==> src/rtl/mem_arbiter.sv <==
`default_nettype none
// ============================================================================
// Module      : mem_arbiter
// Description : Two-requester (instruction/data) arbiter for a single RAM port,
//               with bounded instruction starvation under data pressure.
// Revision    : 1.0 - initial release
// ============================================================================
module mem_arbiter #(
  parameter int STARVE_MAX = 4
) (
  input  logic        CLK,
  input  logic        RST,
  input  logic        iREN,
  input  logic [31:0] iaddr,
  output logic        iwait,
  output logic [31:0] iload,
  input  logic        dREN,
  input  logic        dWEN,
  input  logic [31:0] daddr,
  input  logic [31:0] dstore,
  output logic        dwait,
  output logic [31:0] dload,
  output logic        ramREN,
  output logic        ramWEN,
  output logic [31:0] ramaddr,
  output logic [31:0] ramstore,
  input  logic [31:0] ramload,
  input  logic        ramrdy
);

  localparam int c_cnt_w = (STARVE_MAX < 1) ? 1 : $clog2(STARVE_MAX + 1);

  typedef enum logic [1:0] {
    IDLE = 2'd0,
    IACC = 2'd1,
    DACC = 2'd2
  } state_t;

  state_t             r_state;
  logic [31:0]        r_addr;
  logic [31:0]        r_store;
  logic               r_wr;
  logic               r_ren;
  logic               r_wen;
  logic [c_cnt_w-1:0] r_starve;

  logic               w_dreq;
  logic               w_dgrant;
  logic               w_done;
  logic               w_icomp;
  logic               w_dcomp;

  assign w_dreq   = dREN | dWEN;
  assign w_dgrant = w_dreq && ((r_starve < c_cnt_w'(STARVE_MAX)) || !iREN);

  // A completion coinciding with a reset edge is suppressed so the aborted
  // access never shows a wait-low pulse.
  assign w_done  = ramrdy && !RST;
  assign w_icomp = (r_state == IACC) && w_done;
  assign w_dcomp = (r_state == DACC) && w_done;

  assign iwait = iREN && !w_icomp;
  assign dwait = w_dreq && !w_dcomp;
  assign iload = (w_icomp && iREN) ? ramload : 32'd0;
  assign dload = (w_dcomp && w_dreq && !r_wr) ? ramload : 32'd0;

  assign ramREN   = r_ren;
  assign ramWEN   = r_wen;
  assign ramaddr  = r_addr;
  assign ramstore = r_store;

  always_ff @(posedge CLK) begin
    if (RST) begin
      r_state  <= IDLE;
      r_addr   <= 32'd0;
      r_store  <= 32'd0;
      r_wr     <= 1'b0;
      r_ren    <= 1'b0;
      r_wen    <= 1'b0;
      r_starve <= '0;
    end else begin
      case (r_state)
        IDLE: begin
          if (w_dgrant) begin
            r_state <= DACC;
            r_addr  <= daddr;
            r_store <= dstore;
            r_wr    <= dWEN;
            r_ren   <= !dWEN;
            r_wen   <= dWEN;
            if (!iREN) begin
              r_starve <= '0;
            end else if (r_starve != c_cnt_w'(STARVE_MAX)) begin
              r_starve <= r_starve + c_cnt_w'(1);
            end
          end else if (iREN) begin
            r_state  <= IACC;
            r_addr   <= iaddr;
            r_store  <= 32'd0;
            r_wr     <= 1'b0;
            r_ren    <= 1'b1;
            r_wen    <= 1'b0;
            r_starve <= '0;
          end
        end
        IACC, DACC: begin
          // Wait as long as the RAM needs; the requester may vanish meanwhile.
          if (ramrdy) begin
            r_state <= IDLE;
            r_ren   <= 1'b0;
            r_wen   <= 1'b0;
          end
        end
        default: begin
          r_state <= IDLE;
          r_ren   <= 1'b0;
          r_wen   <= 1'b0;
        end
      endcase
    end
  end

endmodule
`default_nettype wire

==> config.mk <==
export PLATFORM = ihp-sg13g2
export DESIGN_NAME = mem_arbiter
export DESIGN_NICKNAME = d
export VERILOG_FILES = /design/src/rtl/mem_arbiter.sv
export SDC_FILE = /design/constraint.sdc
export NUM_CORES = 1
export LEC_CHECK = 0
export BUFFER_PORTS_ARGS = -buffer_cell sg13g2_buf_2
export CORE_UTILIZATION = 45
export DETAILED_ROUTE_END_ITERATION = 7
export PLACE_DENSITY_LB_ADDON = 0.12
export SETUP_SLACK_MARGIN = 0.5
export SYNTH_ARGS = -nofsm -noshare
export SYNTH_HDL_FRONTEND = slang
export SYNTH_SLANG_ARGS = --single-unit
export TNS_END_PERCENT = 100
==> constraint.sdc <==
create_clock -name CLK -period 1.37 [get_ports CLK]
set_input_delay 0.2055 -clock CLK [delete_from_list [all_inputs] [get_ports CLK]]
set_output_delay 0.2055 -clock CLK [all_outputs]
set_load 0.01 [all_outputs]
* After elaboration in Yosys (flattened, before gate mapping)
Cells that the tools add are included.
** Storage, ports and cells
- Output and inout bits :: 132
- Bits in registers :: 72
- Logic and storage cells :: 59
- Input bits :: 134
** Operators by class
- Equal/unequal tests :: 6
- $add $sub $neg :: 1
- Bitwise operators :: 1
- Reduce and logical (&&, ||, !) cells :: 22
- $lt $le $gt $ge :: 1
- Mux-type cells :: 21
** Operators by type and width (count)
- $mux W32 :: 6
- $mux W3 :: 4
- $logic_and A1 B1 Y1 :: 9
- $logic_not A1 Y1 :: 6
- $mux W2 :: 3
- $ne A3 B3 Y1 const B :: 2
- $mux W1 :: 5
- $pmux W1 S2 :: 2
- $pmux W2 S2 :: 1
- $reduce_and A2 Y1 :: 2
- $add A3 B1 Y3 const B :: 1
- $lt A3 B3 Y1 const B :: 1
- $ne A3 B2 Y1 const B :: 1
- $reduce_and A3 Y1 :: 1
- $eq A2 B1 Y1 const B :: 1
- $eq A2 B2 Y1 const B :: 1
- $logic_not A2 Y1 :: 1
- $ne A2 B2 Y1 const B :: 1
- $reduce_bool A2 Y1 :: 1
- $reduce_or A2 Y1 :: 1
- $logic_or A1 B1 Y1 :: 1
- $or A1 B1 Y1 :: 1

* Longest topological paths before layout
Gate-level depths: netlist of the first run.
- Depth in word-level cells :: 6
- Depth in mapped cells :: 7
- Depth with buffers taken out :: 4

* Worst setup path after synthesis of the first run
No wires, ideal clock.
- Path type :: input to output
- Start :: in RST
- End :: out dload[10]
- Buffers on the path :: 2
- Stages on the path :: 6
- Setup slack :: 0.265 ns
- Arrival time :: 0.900 ns
- Cell sequence :: buf_8 -> nor2_2 -> nand3_1 -> nor3_2 -> buf_8 -> and2_1
** On the way
- Word-level cells in the longest chain between the ends :: 6
** Ends and longest elaborated chain
- from (decl) :: RTL line 12 : input logic RST,
- $logic_not A1 Y1 :: RTL line 58 : assign w_done = ramrdy && !RST;
- $logic_and A1 B1 Y1 :: RTL line 58
- $logic_and A1 B1 Y1 :: RTL line 60 : assign w_dcomp = (r_state == DACC) && w_done;
- $logic_and A1 B1 Y1 (2 in series) :: RTL line 65 : assign dload = (w_dcomp && w_dreq && !r_wr) ? ramload : 32'd0;
- $mux W32 :: RTL line 65
- to (decl) :: RTL line 22 : output logic [31:0] dload,
Every way passes these cells.

* Worst setup path after layout of the first run
- Start :: reg r_state[0]
- End :: out dwait
** On the way
- Word-level cells in the longest chain between the ends :: 4
** Ends and longest elaborated chain
- from (decl) :: RTL line 39 : state_t r_state;
- from (signal assigned) :: RTL line 74 : r_state <= IDLE;
- from (signal assigned) :: RTL line 85 : r_state <= DACC;
- from (signal assigned) :: RTL line 97 : r_state <= IACC;
- $eq A2 B2 Y1 :: RTL line 60
- $logic_and A1 B1 Y1 :: RTL line 60
- $logic_not A1 Y1 :: RTL line 63 : assign dwait = w_dreq && !w_dcomp;
- $logic_and A1 B1 Y1 :: RTL line 63
- to (decl) :: RTL line 21 : output logic dwait,
Every way passes these cells.

==> metrics.log, run 1 <==
[metrics] flip-flop and latch count after synthesis: 72
[metrics] final hold violation count: 0
[metrics] most frequent cells after synthesis: sg13g2_dfrbpq_1, sg13g2_a21oi_1, sg13g2_and2_1, sg13g2_nand2_1, sg13g2_o21ai_1
[metrics] number of maximum-capacitance violations: 0
[metrics] max-fanout violation count: 1
[metrics] Pleak: 280 nW
[metrics] slew margin rel.: 89.5%
[metrics] post-synthesis sequential area ratio: 52.9%
[metrics] combined global-route utilization of all metal layers: 11.1%
[metrics] required time of the worst setup path: 1.16 ns
[metrics] Crit Path Max Fanout: 3
[metrics] via count: 4,474
[metrics] initial antenna violation count: 0
[metrics] Clock Pin Slew Worst Setup and Hold Paths: 0.03 ns
[metrics] library cell occupying the most area in the post-synthesis netlist: sg13g2_dfrbpq_1
[metrics] tapcell count: 0
[metrics] sequence of cells on the critical path: nor2_2 -> nand3_1 -> buf_1 -> buf_1 -> buf_1 -> buf_1 -> buf_1 -> buf_1 -> and2_1 -> buf_2
[metrics] crit path setup slack, layout: -0.170 ns
[metrics] worst slack, placed: 0.121 ns
[metrics] Hold-fix buffers, CTS: 0
[metrics] # port buffers: 265
[metrics] total power of the final layout: 5.76 mW
[metrics] Die X-Extent: 157 um
[metrics] post-route non-filler standard cell count: 847
[metrics] Slowest cell on crit path: sg13g2_dfrbpq_2
[metrics] maximum VDD drop: 15.6 mV
[metrics] post-route cell area: 11,700 sq um
[metrics] cell area after placement: 9790 sq um
[metrics] Fmax achieved: 649 MHz
[metrics] die footprint: 24,600 sq um
[metrics] most prevalent standard cell on the critical path: sg13g2_buf_1
[metrics] Detailed Route Iter0 Violations: 212
[metrics] yosys synthesis warning count: 1
[metrics] wire length per cell: 26.8 um
[metrics] Fin Hold WS: 0.0431 ns
[metrics] via count of the first global-routing pass: 4,308
[metrics] routed wire length: 22.7 mm
[metrics] setup TNS: -6.79 ns
[metrics] number of buffers on the longest clock path: 2
[metrics] insertion delay to the later sink of the worst-skew pair: 0.33 ns
[metrics] pin count of the biggest net entering global routing: 17
[metrics] Clock Skew: 0.00459 ns
[metrics] total CTS buffers: 17
[metrics] Tmin final: 1.54 ns
[metrics] WP data arrival: 1.33 ns
[metrics] number of remaining DRC errors: 0
[metrics] Syn Area/Cell: 16.0 sq um
[metrics] count of filler cells inserted in the layout: 545
[metrics] share of the clock period used by the worst path after layout: 112%
[metrics] post-DP HPWL: 17.2 mm
[metrics] Final ANT Viol Nets: 0
[metrics] critical path class: register to primary output
[metrics] power per cell area: 491 nW/um^2
[metrics] total inserted antenna cells: 0
[metrics] initial standard-cell utilization of the core: 46.9%
[metrics] crit start category: register
[metrics] post-placement cell count: 773
[metrics] buffer and inverter count on the worst path: 7
[metrics] via density per instance: 5.28
[metrics] number of detailed-route iterations in the first pass: 6
[metrics] min-delay worst type: input pin to register
[metrics] number of H-tree levels: 4
[metrics] fraction of layout instances using a drive strength above 1: 48.2%
[metrics] top-area cell type share of the netlist area: 52.9%
[metrics] overflow left after global routing: 0
[metrics] Final #Nets: 968
[metrics] most used flip-flop cell after synthesis: sg13g2_dfrbpq_1
[metrics] critical path's top delay family: buffers and inverters
[metrics] first-pass GRT wire length: 30.5 mm
[metrics] count of cell types in the netlist: 24
[metrics] unrepaired setup endpoints after global routing: true
[metrics] post-layout util: 82.4%
[metrics] register-to-register setup slack: 0.20 ns
[metrics] area of the placeable core: 14,200 sq um
[metrics] top-level port count: 266
[metrics] synthesized netlist cell count: 417
[metrics] # rows: 31
[metrics] final setup violating endpoints: 65
[metrics] Die Ht: 157 um
[metrics] total number of clock tree sinks: 72
[metrics] clock tree from TritonCTS: built
[metrics] Crit. End Element: primary output
[metrics] delay of the slowest critical-path stage: 0.19 ns
[metrics] pin slew with the least headroom to its limit: 0.264 ns
[metrics] routability-driven placement congestion ratio: 0.540
[metrics] violations in the final reports: fanout limit, setup timing
[metrics] post-synth design cell area: 6680 sq um
[metrics] layout overhead on the synthesized area: 75.8%
[metrics] leading cell type by number of instances after synthesis: sg13g2_dfrbpq_1
[metrics] ranking of synthesized cells by area: sg13g2_dfrbpq_1, sg13g2_a21oi_1, sg13g2_and2_1, sg13g2_a22oi_1, sg13g2_o21ai_1
[metrics] clock root cell: sg13g2_buf_4
[metrics] run status: finished, violations left
[metrics] max-slew violation total from the final report: 0
==> path summary, 6_finish.rpt <==
check	startpoint	end	cells past startpoint
worst min-delay path	daddr[4]	ramaddr[4]	3
worst min register to register	r_wr	r_wr	2
worst max register to register	r_state[1]	ramstore[25]	10
worst max-delay path	r_state[0]	dwait	10
==> layout make-up <==
class,count,area (sq um),share of cell area (%)
timing repair buffer,361,4150,35.3
sequential,72,3550,30.3
multi-input combinational,306,3000,25.6
tie,72,523,4.45
clock buffer,24,443,3.77
clock inverter,8,43.5,0.371
inverter,4,21.8,0.186
==> cell usage in the layout, fill, tap and decap left out, drive strengths merged, types with 12 or more instances in the layout <==
cell / count
buf: 385
tiehi: 72
dfrbpq: 72
and2: 69
a21oi: 69
nor2: 42
o21ai: 37
nand2: 37
a22oi: 33
inv: 12
==> cell families (layout without fill, tap and decap cells) <==
logic type,count (synthesis),after routing,share of synthesized area [%]
AND/OR/NAND/NOR,165,165,21.1
AO/OA/AOI/OAI,139,139,19.8
flip-flops,72,72,52.9
buffers and inverters,38,397,5.71
other,1,72,0.109
XOR/XNOR,1,1,0.217
multiplexers,1,1,0.272
==> registers in the layout, indices dropped and copies added (netlist names) <==
| name | flops |
|---|---|
| ramaddr | 32 |
| r_state | 2 |
| ramstore | 32 |
| ramREN | 1 |
| r_starve | 3 |
| ramWEN | 1 |
| r_wr | 1 |
==> routing by layer <==
layer / track usage, % / vias up / wire length [um]
Metal1: - / 2264 / -
Metal2: 29.9 / 2059 / 13200
Metal3: 15.4 / 149 / 8540
Metal4: 0.593 / 2 / 1020
Metal5: 0 / - / 1
==> report_power, final <==
part,total [mW],internal [mW],switching [mW]
combinational,1.06,0.565,0.492
clock,1.58,0.954,0.623
sequential,3.13,3.07,0.0645
total,5.76,4.58,1.18
==> tightest hold or removal path, cell delays in order <==
cell            delay [ns]
sg13g2_buf_2          0.06
sg13g2_nand2_1        0.03
sg13g2_a21oi_1        0.05
==> what timing repair did <==
action / 4_1_cts / 5_1_grt
pin swaps: 12 / 23
setup buffers: 31 / 11
resized for setup: 47 / 96
endpoints found under the setup margin: 136 / 151
Power figures use the tool's default switching activity.
==> run 2: changes to the inputs <==
--- a/config.mk
+++ b/config.mk
@@ -5,7 +5,9 @@
 export SDC_FILE = /design/constraint.sdc
 export NUM_CORES = 1
 export LEC_CHECK = 0
+export ABC_AREA = 1
 export BUFFER_PORTS_ARGS = -buffer_cell sg13g2_buf_2
+export CAP_MARGIN = 20
 export CORE_UTILIZATION = 45
 export DETAILED_ROUTE_END_ITERATION = 7
 export PLACE_DENSITY_LB_ADDON = 0.12
==> metrics.log, run 2 <==
[metrics] final setup violating endpoints: 64
[metrics] Final ANT Viol Nets: 0
[metrics] insertion delay to the later sink of the worst-skew pair: 0.33 ns
[metrics] unrepaired setup endpoints after global routing: true
[metrics] most frequent cells after synthesis: sg13g2_nor2_1, sg13g2_a21oi_1, sg13g2_dfrbpq_1, sg13g2_nand2_1, sg13g2_inv_1
[metrics] maximum VDD drop: 9.69 mV
[metrics] number of remaining DRC errors: 0
[metrics] wire length per cell: 24.9 um
[metrics] pin count of the biggest net entering global routing: 17
[metrics] max-slew violation total from the final report: 0
[metrics] register-to-register setup slack: 0.19 ns
[metrics] clock tree from TritonCTS: built
[metrics] power per cell area: 587 nW/um^2
[metrics] post-synthesis sequential area ratio: 50.8%
[metrics] setup TNS: -2.65 ns
[metrics] share of the clock period used by the worst path after layout: 106%
[metrics] run status: finished, violations left
[metrics] initial standard-cell utilization of the core: 46.4%
[metrics] via density per instance: 5.01
[metrics] Final #Nets: 1,008
[metrics] max-fanout violation count: 1
[metrics] # rows: 32
[metrics] sequential cell fraction of total power: 49.4%
[metrics] Cell Int Power: 5.25 mW
[metrics] combined global-route utilization of all metal layers: 11.1%
[metrics] first-pass GRT wire length: 32.4 mm
[metrics] library cell occupying the most area in the post-synthesis netlist: sg13g2_dfrbpq_1
[metrics] Slowest cell on crit path: sg13g2_dfrbpq_2
[metrics] layout overhead on the synthesized area: 68.6%
[metrics] Crit Path Max Fanout: 7
[metrics] synthesized netlist cell count: 461
[metrics] ranking of synthesized cells by area: sg13g2_dfrbpq_1, sg13g2_a21oi_1, sg13g2_nor2_1, sg13g2_nand2_1, sg13g2_a22oi_1
[metrics] multi-input gate area in the final layout: 2960 sq um
[metrics] Tmin final: 1.45 ns
[metrics] tapcell count: 0
[metrics] most used flip-flop cell after synthesis: sg13g2_dfrbpq_1
[metrics] Comb power frac: 28.0%
[metrics] Crit. End Element: primary output
[metrics] routability-driven placement congestion ratio: 0.602
[metrics] Fin Hold WS: 0.0480 ns
[metrics] leading cell type by number of instances after synthesis: sg13g2_nor2_1
[metrics] final hold violation count: 0
[metrics] Clock Power Share: 22.6%
[metrics] Detailed Route Iter0 Violations: 230
[metrics] top-area cell type share of the netlist area: 50.8%
[metrics] critical path's top delay family: simple AND/OR/NAND/NOR gates
[metrics] most prevalent standard cell on the critical path: sg13g2_buf_8
[metrics] crit path setup slack, layout: -0.0765 ns
[metrics] switching power total: 1.63 mW
[metrics] delay of the slowest critical-path stage: 0.21 ns
[metrics] Clock Skew: 0.00382 ns
[metrics] worst slack, placed: 0.131 ns
[metrics] WP data arrival: 1.24 ns
[metrics] clock root cell: sg13g2_buf_4
[metrics] post-synth design cell area: 6950 sq um
[metrics] Syn Area/Cell: 15.1 sq um
[metrics] crit start category: register
[metrics] Die Ht: 159 um
[metrics] # port buffers: 265
[metrics] area of the placeable core: 15,000 sq um
[metrics] min-delay worst type: input pin to register
[metrics] number of H-tree levels: 4
[metrics] count of filler cells inserted in the layout: 655
[metrics] buffer and inverter count on the worst path: 4
[metrics] slew margin rel.: 92.2%
[metrics] via count of the first global-routing pass: 4,535
[metrics] routed wire length: 22.1 mm
[metrics] Pleak: 307 nW
[metrics] Fmax achieved: 691 MHz
[metrics] switching power as a share of total power: 23.7%
[metrics] flip-flop and latch count after synthesis: 72
[metrics] most frequent cells in the layout: sg13g2_buf_2, sg13g2_tiehi, sg13g2_nor2_2
[metrics] total inserted antenna cells: 0
[metrics] number of buffers on the longest clock path: 2
[metrics] count of cell types in the netlist: 22
[metrics] pin slew with the least headroom to its limit: 0.195 ns
[metrics] total CTS buffers: 17
[metrics] required time of the worst setup path: 1.16 ns
[metrics] number of detailed-route iterations in the first pass: 4
[metrics] via count: 4,443
[metrics] commonest non-fill, non-tap cell in the layout: sg13g2_buf_2
[metrics] total number of clock tree sinks: 72
[metrics] Die X-Extent: 159 um
[metrics] Hold-fix buffers, CTS: 0
[metrics] register cell area after layout: 3540 sq um
[metrics] top-level port count: 266
[metrics] overflow left after global routing: 0
[metrics] initial antenna violation count: 0
[metrics] Clock Pin Slew Worst Setup and Hold Paths: 0.03 ns
[metrics] die footprint: 25,400 sq um
[metrics] sequence of cells on the critical path: inv_4 -> nor4_2 -> nand3b_1 -> buf_8 -> buf_8 -> nor2_2 -> buf_2
[metrics] post-DP HPWL: 16.7 mm
[metrics] yosys synthesis warning count: 1
[metrics] fraction of layout instances using a drive strength above 1: 51.4%
[metrics] number of maximum-capacitance violations: 0
[metrics] critical path class: register to primary output
[metrics] total power of the final layout: 6.88 mW
[metrics] violations in the final reports: fanout limit, setup timing
run 2: cell types whose count changed in the layout (fill, tap and decap cells not counted), sizes merged, moves of 4 or more:
| cell | delta |
|---|---|
| nand3 | +5 |
| a22oi | -5 |
| a21oi | +6 |
| nand2b | -4 |
| nand2 | +19 |
| nor2 | +58 |
| and2 | -69 |
| inv | +38 |
| nor2b | +4 |
| o21ai | -5 |
run 2: worst paths after layout:
| check | endpoint | cells past startpoint | from |
|---|---|---|---|
| setup reg to reg | ramstore[30] | 10 | r_state[0] |
| setup / recovery | dload[26] | 7 | r_state[1] |
| hold reg to reg | ramstore[30] | 2 | ramstore[30] |
| hold / removal | ramaddr[29] | 3 | daddr[29] |
run 2: kinds of logic (layout without fill, tap and decap cells):
group                  Yosys count  after routing  synth area share, %
AOI/OAI and AO/OA              135            135                 18.4
buffers and inverters           79            434                 10.4
DFF                             72             72                 50.8
other                            1             72                0.104
and+or+nand+nor                174            174                 20.3
run 2: final cells by class:
class	count	share of cell area [%]
Clock buffer	24	3.78
Clock inverter	8	0.372
Inverter	42	2.21
Multi-Input combinational cell	309	25.2
Sequential cell	72	30.2
Tie cell	72	4.46
Timing Repair Buffer	360	33.8
run 2: repair_timing:
action,in CTS,in global routing
setup buffers,31,9
setup endpoints to repair,135,141
pin swaps,10,16
resized for setup,89,46
run 2: power by group through the flow:
| stage | combinational, mW | sequential (mW) | clock (mW) |
|---|---|---|---|
| global route | 2.08 | 3.42 | 1.68 |
| global placement | 1.29 | 3.42 | 0 |
| finish | 1.93 | 3.40 | 1.55 |
| detailed placement | 1.31 | 3.42 | 0 |
| CTS | 1.71 | 3.40 | 1.58 |
| floorplan | 0.732 | 3.46 | 0 |
run 2: worst reg2reg max path, stage delays in order, from the launching register on:
cell	delay [ns]
sg13g2_dfrbpq_2	0.21
sg13g2_inv_4	0.03
sg13g2_buf_1	0.07
sg13g2_buf_2	0.09
sg13g2_nand2_2	0.09
sg13g2_a21oi_2	0.12
sg13g2_buf_2	0.12
sg13g2_buf_8	0.08
sg13g2_buf_16	0.07
sg13g2_nand3_1	0.08
sg13g2_a21oi_1	0.09
run 2: layer usage:
layer	part of all wire, %	wire [um]	vias up	track usage [%]
Metal2	54	12000	2010	28.3
Metal3	43	9610	95	17.6
Metal5	0	0	-	0
Metal1	-	-	2338	-
Metal4	2.1	467	0	0
run 2: through the flow:
| step | cell area, sq um | cells | utilization, % |
|---|---|---|---|
| CTS | 11400 | 878 | 75.8 |
| global route | 11700 | 887 | 78.2 |
| floorplan | 7690 | 532 | - |
| global placement | 10000 | 815 | 66.9 |
| detailed placement | 10000 | 815 | 66.9 |
| finish | 11700 | 887 | 78.2 |
==> run 3: changes to the inputs <==
--- a/config.mk
+++ b/config.mk
@@ -8,7 +8,7 @@
 export ABC_AREA = 1
 export BUFFER_PORTS_ARGS = -buffer_cell sg13g2_buf_2
 export CAP_MARGIN = 20
-export CORE_UTILIZATION = 45
+export CORE_UTILIZATION = 35
 export DETAILED_ROUTE_END_ITERATION = 7
 export PLACE_DENSITY_LB_ADDON = 0.12
 export SETUP_SLACK_MARGIN = 0.5
==> metrics.log, run 3 (synthesized netlist as in run 2, its figures left out) <==
[metrics] Hold-fix buffers, CTS: 0
[metrics] run status: finished, violations left
[metrics] Clock Skew: 0.00655 ns
[metrics] unrepaired setup endpoints after global routing: true
[metrics] pin slew with the least headroom to its limit: 0.271 ns
[metrics] final setup violating endpoints: 32
[metrics] post-DP HPWL: 17.2 mm
[metrics] FF-to-FF path depth: 11
[metrics] routed wire length: 22.5 mm
[metrics] via count: 4,385
[metrics] Detailed Route Iter0 Violations: 229
[metrics] fraction of layout instances using a drive strength above 1: 52.6%
[metrics] top-level port count: 266
[metrics] slew margin rel.: 89.2%
[metrics] crit path setup slack, layout: -0.102 ns
[metrics] Worst Hold Path EP: ramaddr[31]
[metrics] post-placement cell count: 822
[metrics] Crit. End Element: primary output
[metrics] Final ANT Viol Nets: 0
[metrics] post-route Metal2 wirelength: 12.2 mm
[metrics] maximum VDD drop: 11.3 mV
[metrics] violations in the final reports: fanout limit, setup timing
[metrics] max-slew violation total from the final report: 0
[metrics] Die Ht: 176 um
[metrics] wire length per cell: 25.2 um
[metrics] via density per instance: 4.92
[metrics] register cell area after layout: 3530 sq um
[metrics] via count of the first global-routing pass: 4,556
[metrics] total number of clock tree sinks: 72
[metrics] Clock Pin Slew Worst Setup and Hold Paths: 0.03 ns
[metrics] initial antenna violation count: 0
[metrics] count of filler cells inserted in the layout: 956
[metrics] Die X-Extent: 176 um
[metrics] post-layout util: 66.2%
[metrics] Worst Hold Launch: daddr[31]
[metrics] WP data arrival: 1.27 ns
[metrics] combined global-route utilization of all metal layers: 9.38%
[metrics] min-delay worst type: input pin to register
[metrics] total inserted antenna cells: 0
[metrics] layout overhead on the synthesized area: 82.3%
[metrics] commonest non-fill, non-tap cell in the layout: sg13g2_buf_2
[metrics] Pleak: 528 nW
[metrics] max-fanout violation count: 1
[metrics] number of maximum-capacitance violations: 0
[metrics] Crit Path Max Fanout: 7
[metrics] multi-input gate area in the final layout: 3020 sq um
[metrics] die footprint: 30,900 sq um
[metrics] Reg-to-Reg End: r_state[0]
[metrics] share of the clock period used by the worst path after layout: 107%
[metrics] total power of the final layout: 8.20 mW
[metrics] crit start category: register
[metrics] Detail Route Metal4 WL: 347 um
[metrics] first-pass GRT wire length: 32.5 mm
[metrics] routability-driven placement congestion ratio: 0.578
[metrics] number of buffers on the longest clock path: 2
[metrics] total Metal3 wirelength after detailed routing: 9.98 mm
[metrics] startpoint of the worst register-to-register path: r_state[1]
[metrics] clock root cell: sg13g2_buf_8
[metrics] final hold violation count: 0
[metrics] number of remaining DRC errors: 0
[metrics] Tmin final: 1.47 ns
[metrics] number of H-tree levels: 4
[metrics] clock tree from TritonCTS: built
[metrics] critical path class: register to primary output
[metrics] pin count of the biggest net entering global routing: 17
[metrics] required time of the worst setup path: 1.16 ns
[metrics] power per cell area: 647 nW/um^2
[metrics] area of the placeable core: 19,100 sq um
[metrics] overflow left after global routing: 0
[metrics] # rows: 36
[metrics] register-to-register setup slack: 0.27 ns
[metrics] initial standard-cell utilization of the core: 36.3%
[metrics] number of detailed-route iterations in the first pass: 4
[metrics] # port buffers: 265
[metrics] Final #Nets: 1,013
[metrics] most frequent cells in the layout: sg13g2_buf_2, sg13g2_tiehi, sg13g2_dfrbpq_1
[metrics] total CTS buffers: 17
[metrics] post-route non-filler standard cell count: 892
[metrics] tapcell count: 0
[metrics] number of stages on the worst hold path: 3
[metrics] insertion delay to the later sink of the worst-skew pair: 0.29 ns
[metrics] Fmax achieved: 679 MHz
## run 3: worst max-delay path: stages (launching register included)
cell             delay [ns]
sg13g2_dfrbpq_2        0.20
sg13g2_inv_4           0.03
sg13g2_nor4_2          0.18
sg13g2_nand3b_1        0.17
sg13g2_buf_8           0.13
sg13g2_buf_2           0.08
sg13g2_nor2_1          0.07
sg13g2_buf_2           0.11
## run 3: how the worst max path moves through the flow
stage                 to  depth (start not counted)       start  slack (ns)
4_1_cts        dload[26]                          7  r_state[1]       -0.02
5_1_grt        dload[31]                          7  r_state[1]       -0.18
3_3_place_gp   iload[29]                          7      ramrdy        0.16
6_report       dload[31]                          7  r_state[1]       -0.10
3_5_place_dp   iload[11]                          7      ramrdy        0.11
2_1_floorplan  dload[10]                          6  r_state[1]        0.43
## run 3: where the power goes
part	total (mW)	internal [mW]	switching (mW)
Sequential	3.41	3.28	0.126
Clock	2.56	1.82	0.739
Combinational	2.23	1.29	0.944
Total	8.20	6.39	1.81
## run 3: through the flow
stage               worst slack, ns  hold WS [ns]  instance area, sq um  TNS (ns)
finish                       -0.102        0.0821                 12700     -1.97
global route                 -0.181        0.0629                 12700     -5.99
CTS                         -0.0245        0.0655                 12400    -0.283
detailed placement            0.114         0.295                 10100         0
global placement              0.161         0.291                 10100         0
floorplan                     0.428         0.274                  7690         0
## run 3: final cells by class
cell class / instances / share of cell area, %
timing repair buffer: 365 / 35.3
sequential: 72 / 27.9
multi-input combinational: 309 / 23.9
clock buffer: 24 / 6.32
tie: 72 / 4.13
inverter: 42 / 2.13
clock inverter: 8 / 0.344
## run 3: layer usage
layer | share of wire (%) | GRT usage (%) | vias up
Metal1 | - | - | 2355
Metal2 | 54 | 23.5 | 1961
Metal3 | 44 | 14.8 | 67
Metal4 | 1.5 | 0.146 | 2
Metal5 | 0.062 | 0 | -
## run 3: repair_timing
item                                    4_1_cts  5_1_grt
gates resized for setup                     157       27
pin swaps                                    38       17
endpoints found under the setup margin      137      138
endpoints found under the hold margin         0        0
setup buffers                                32        6
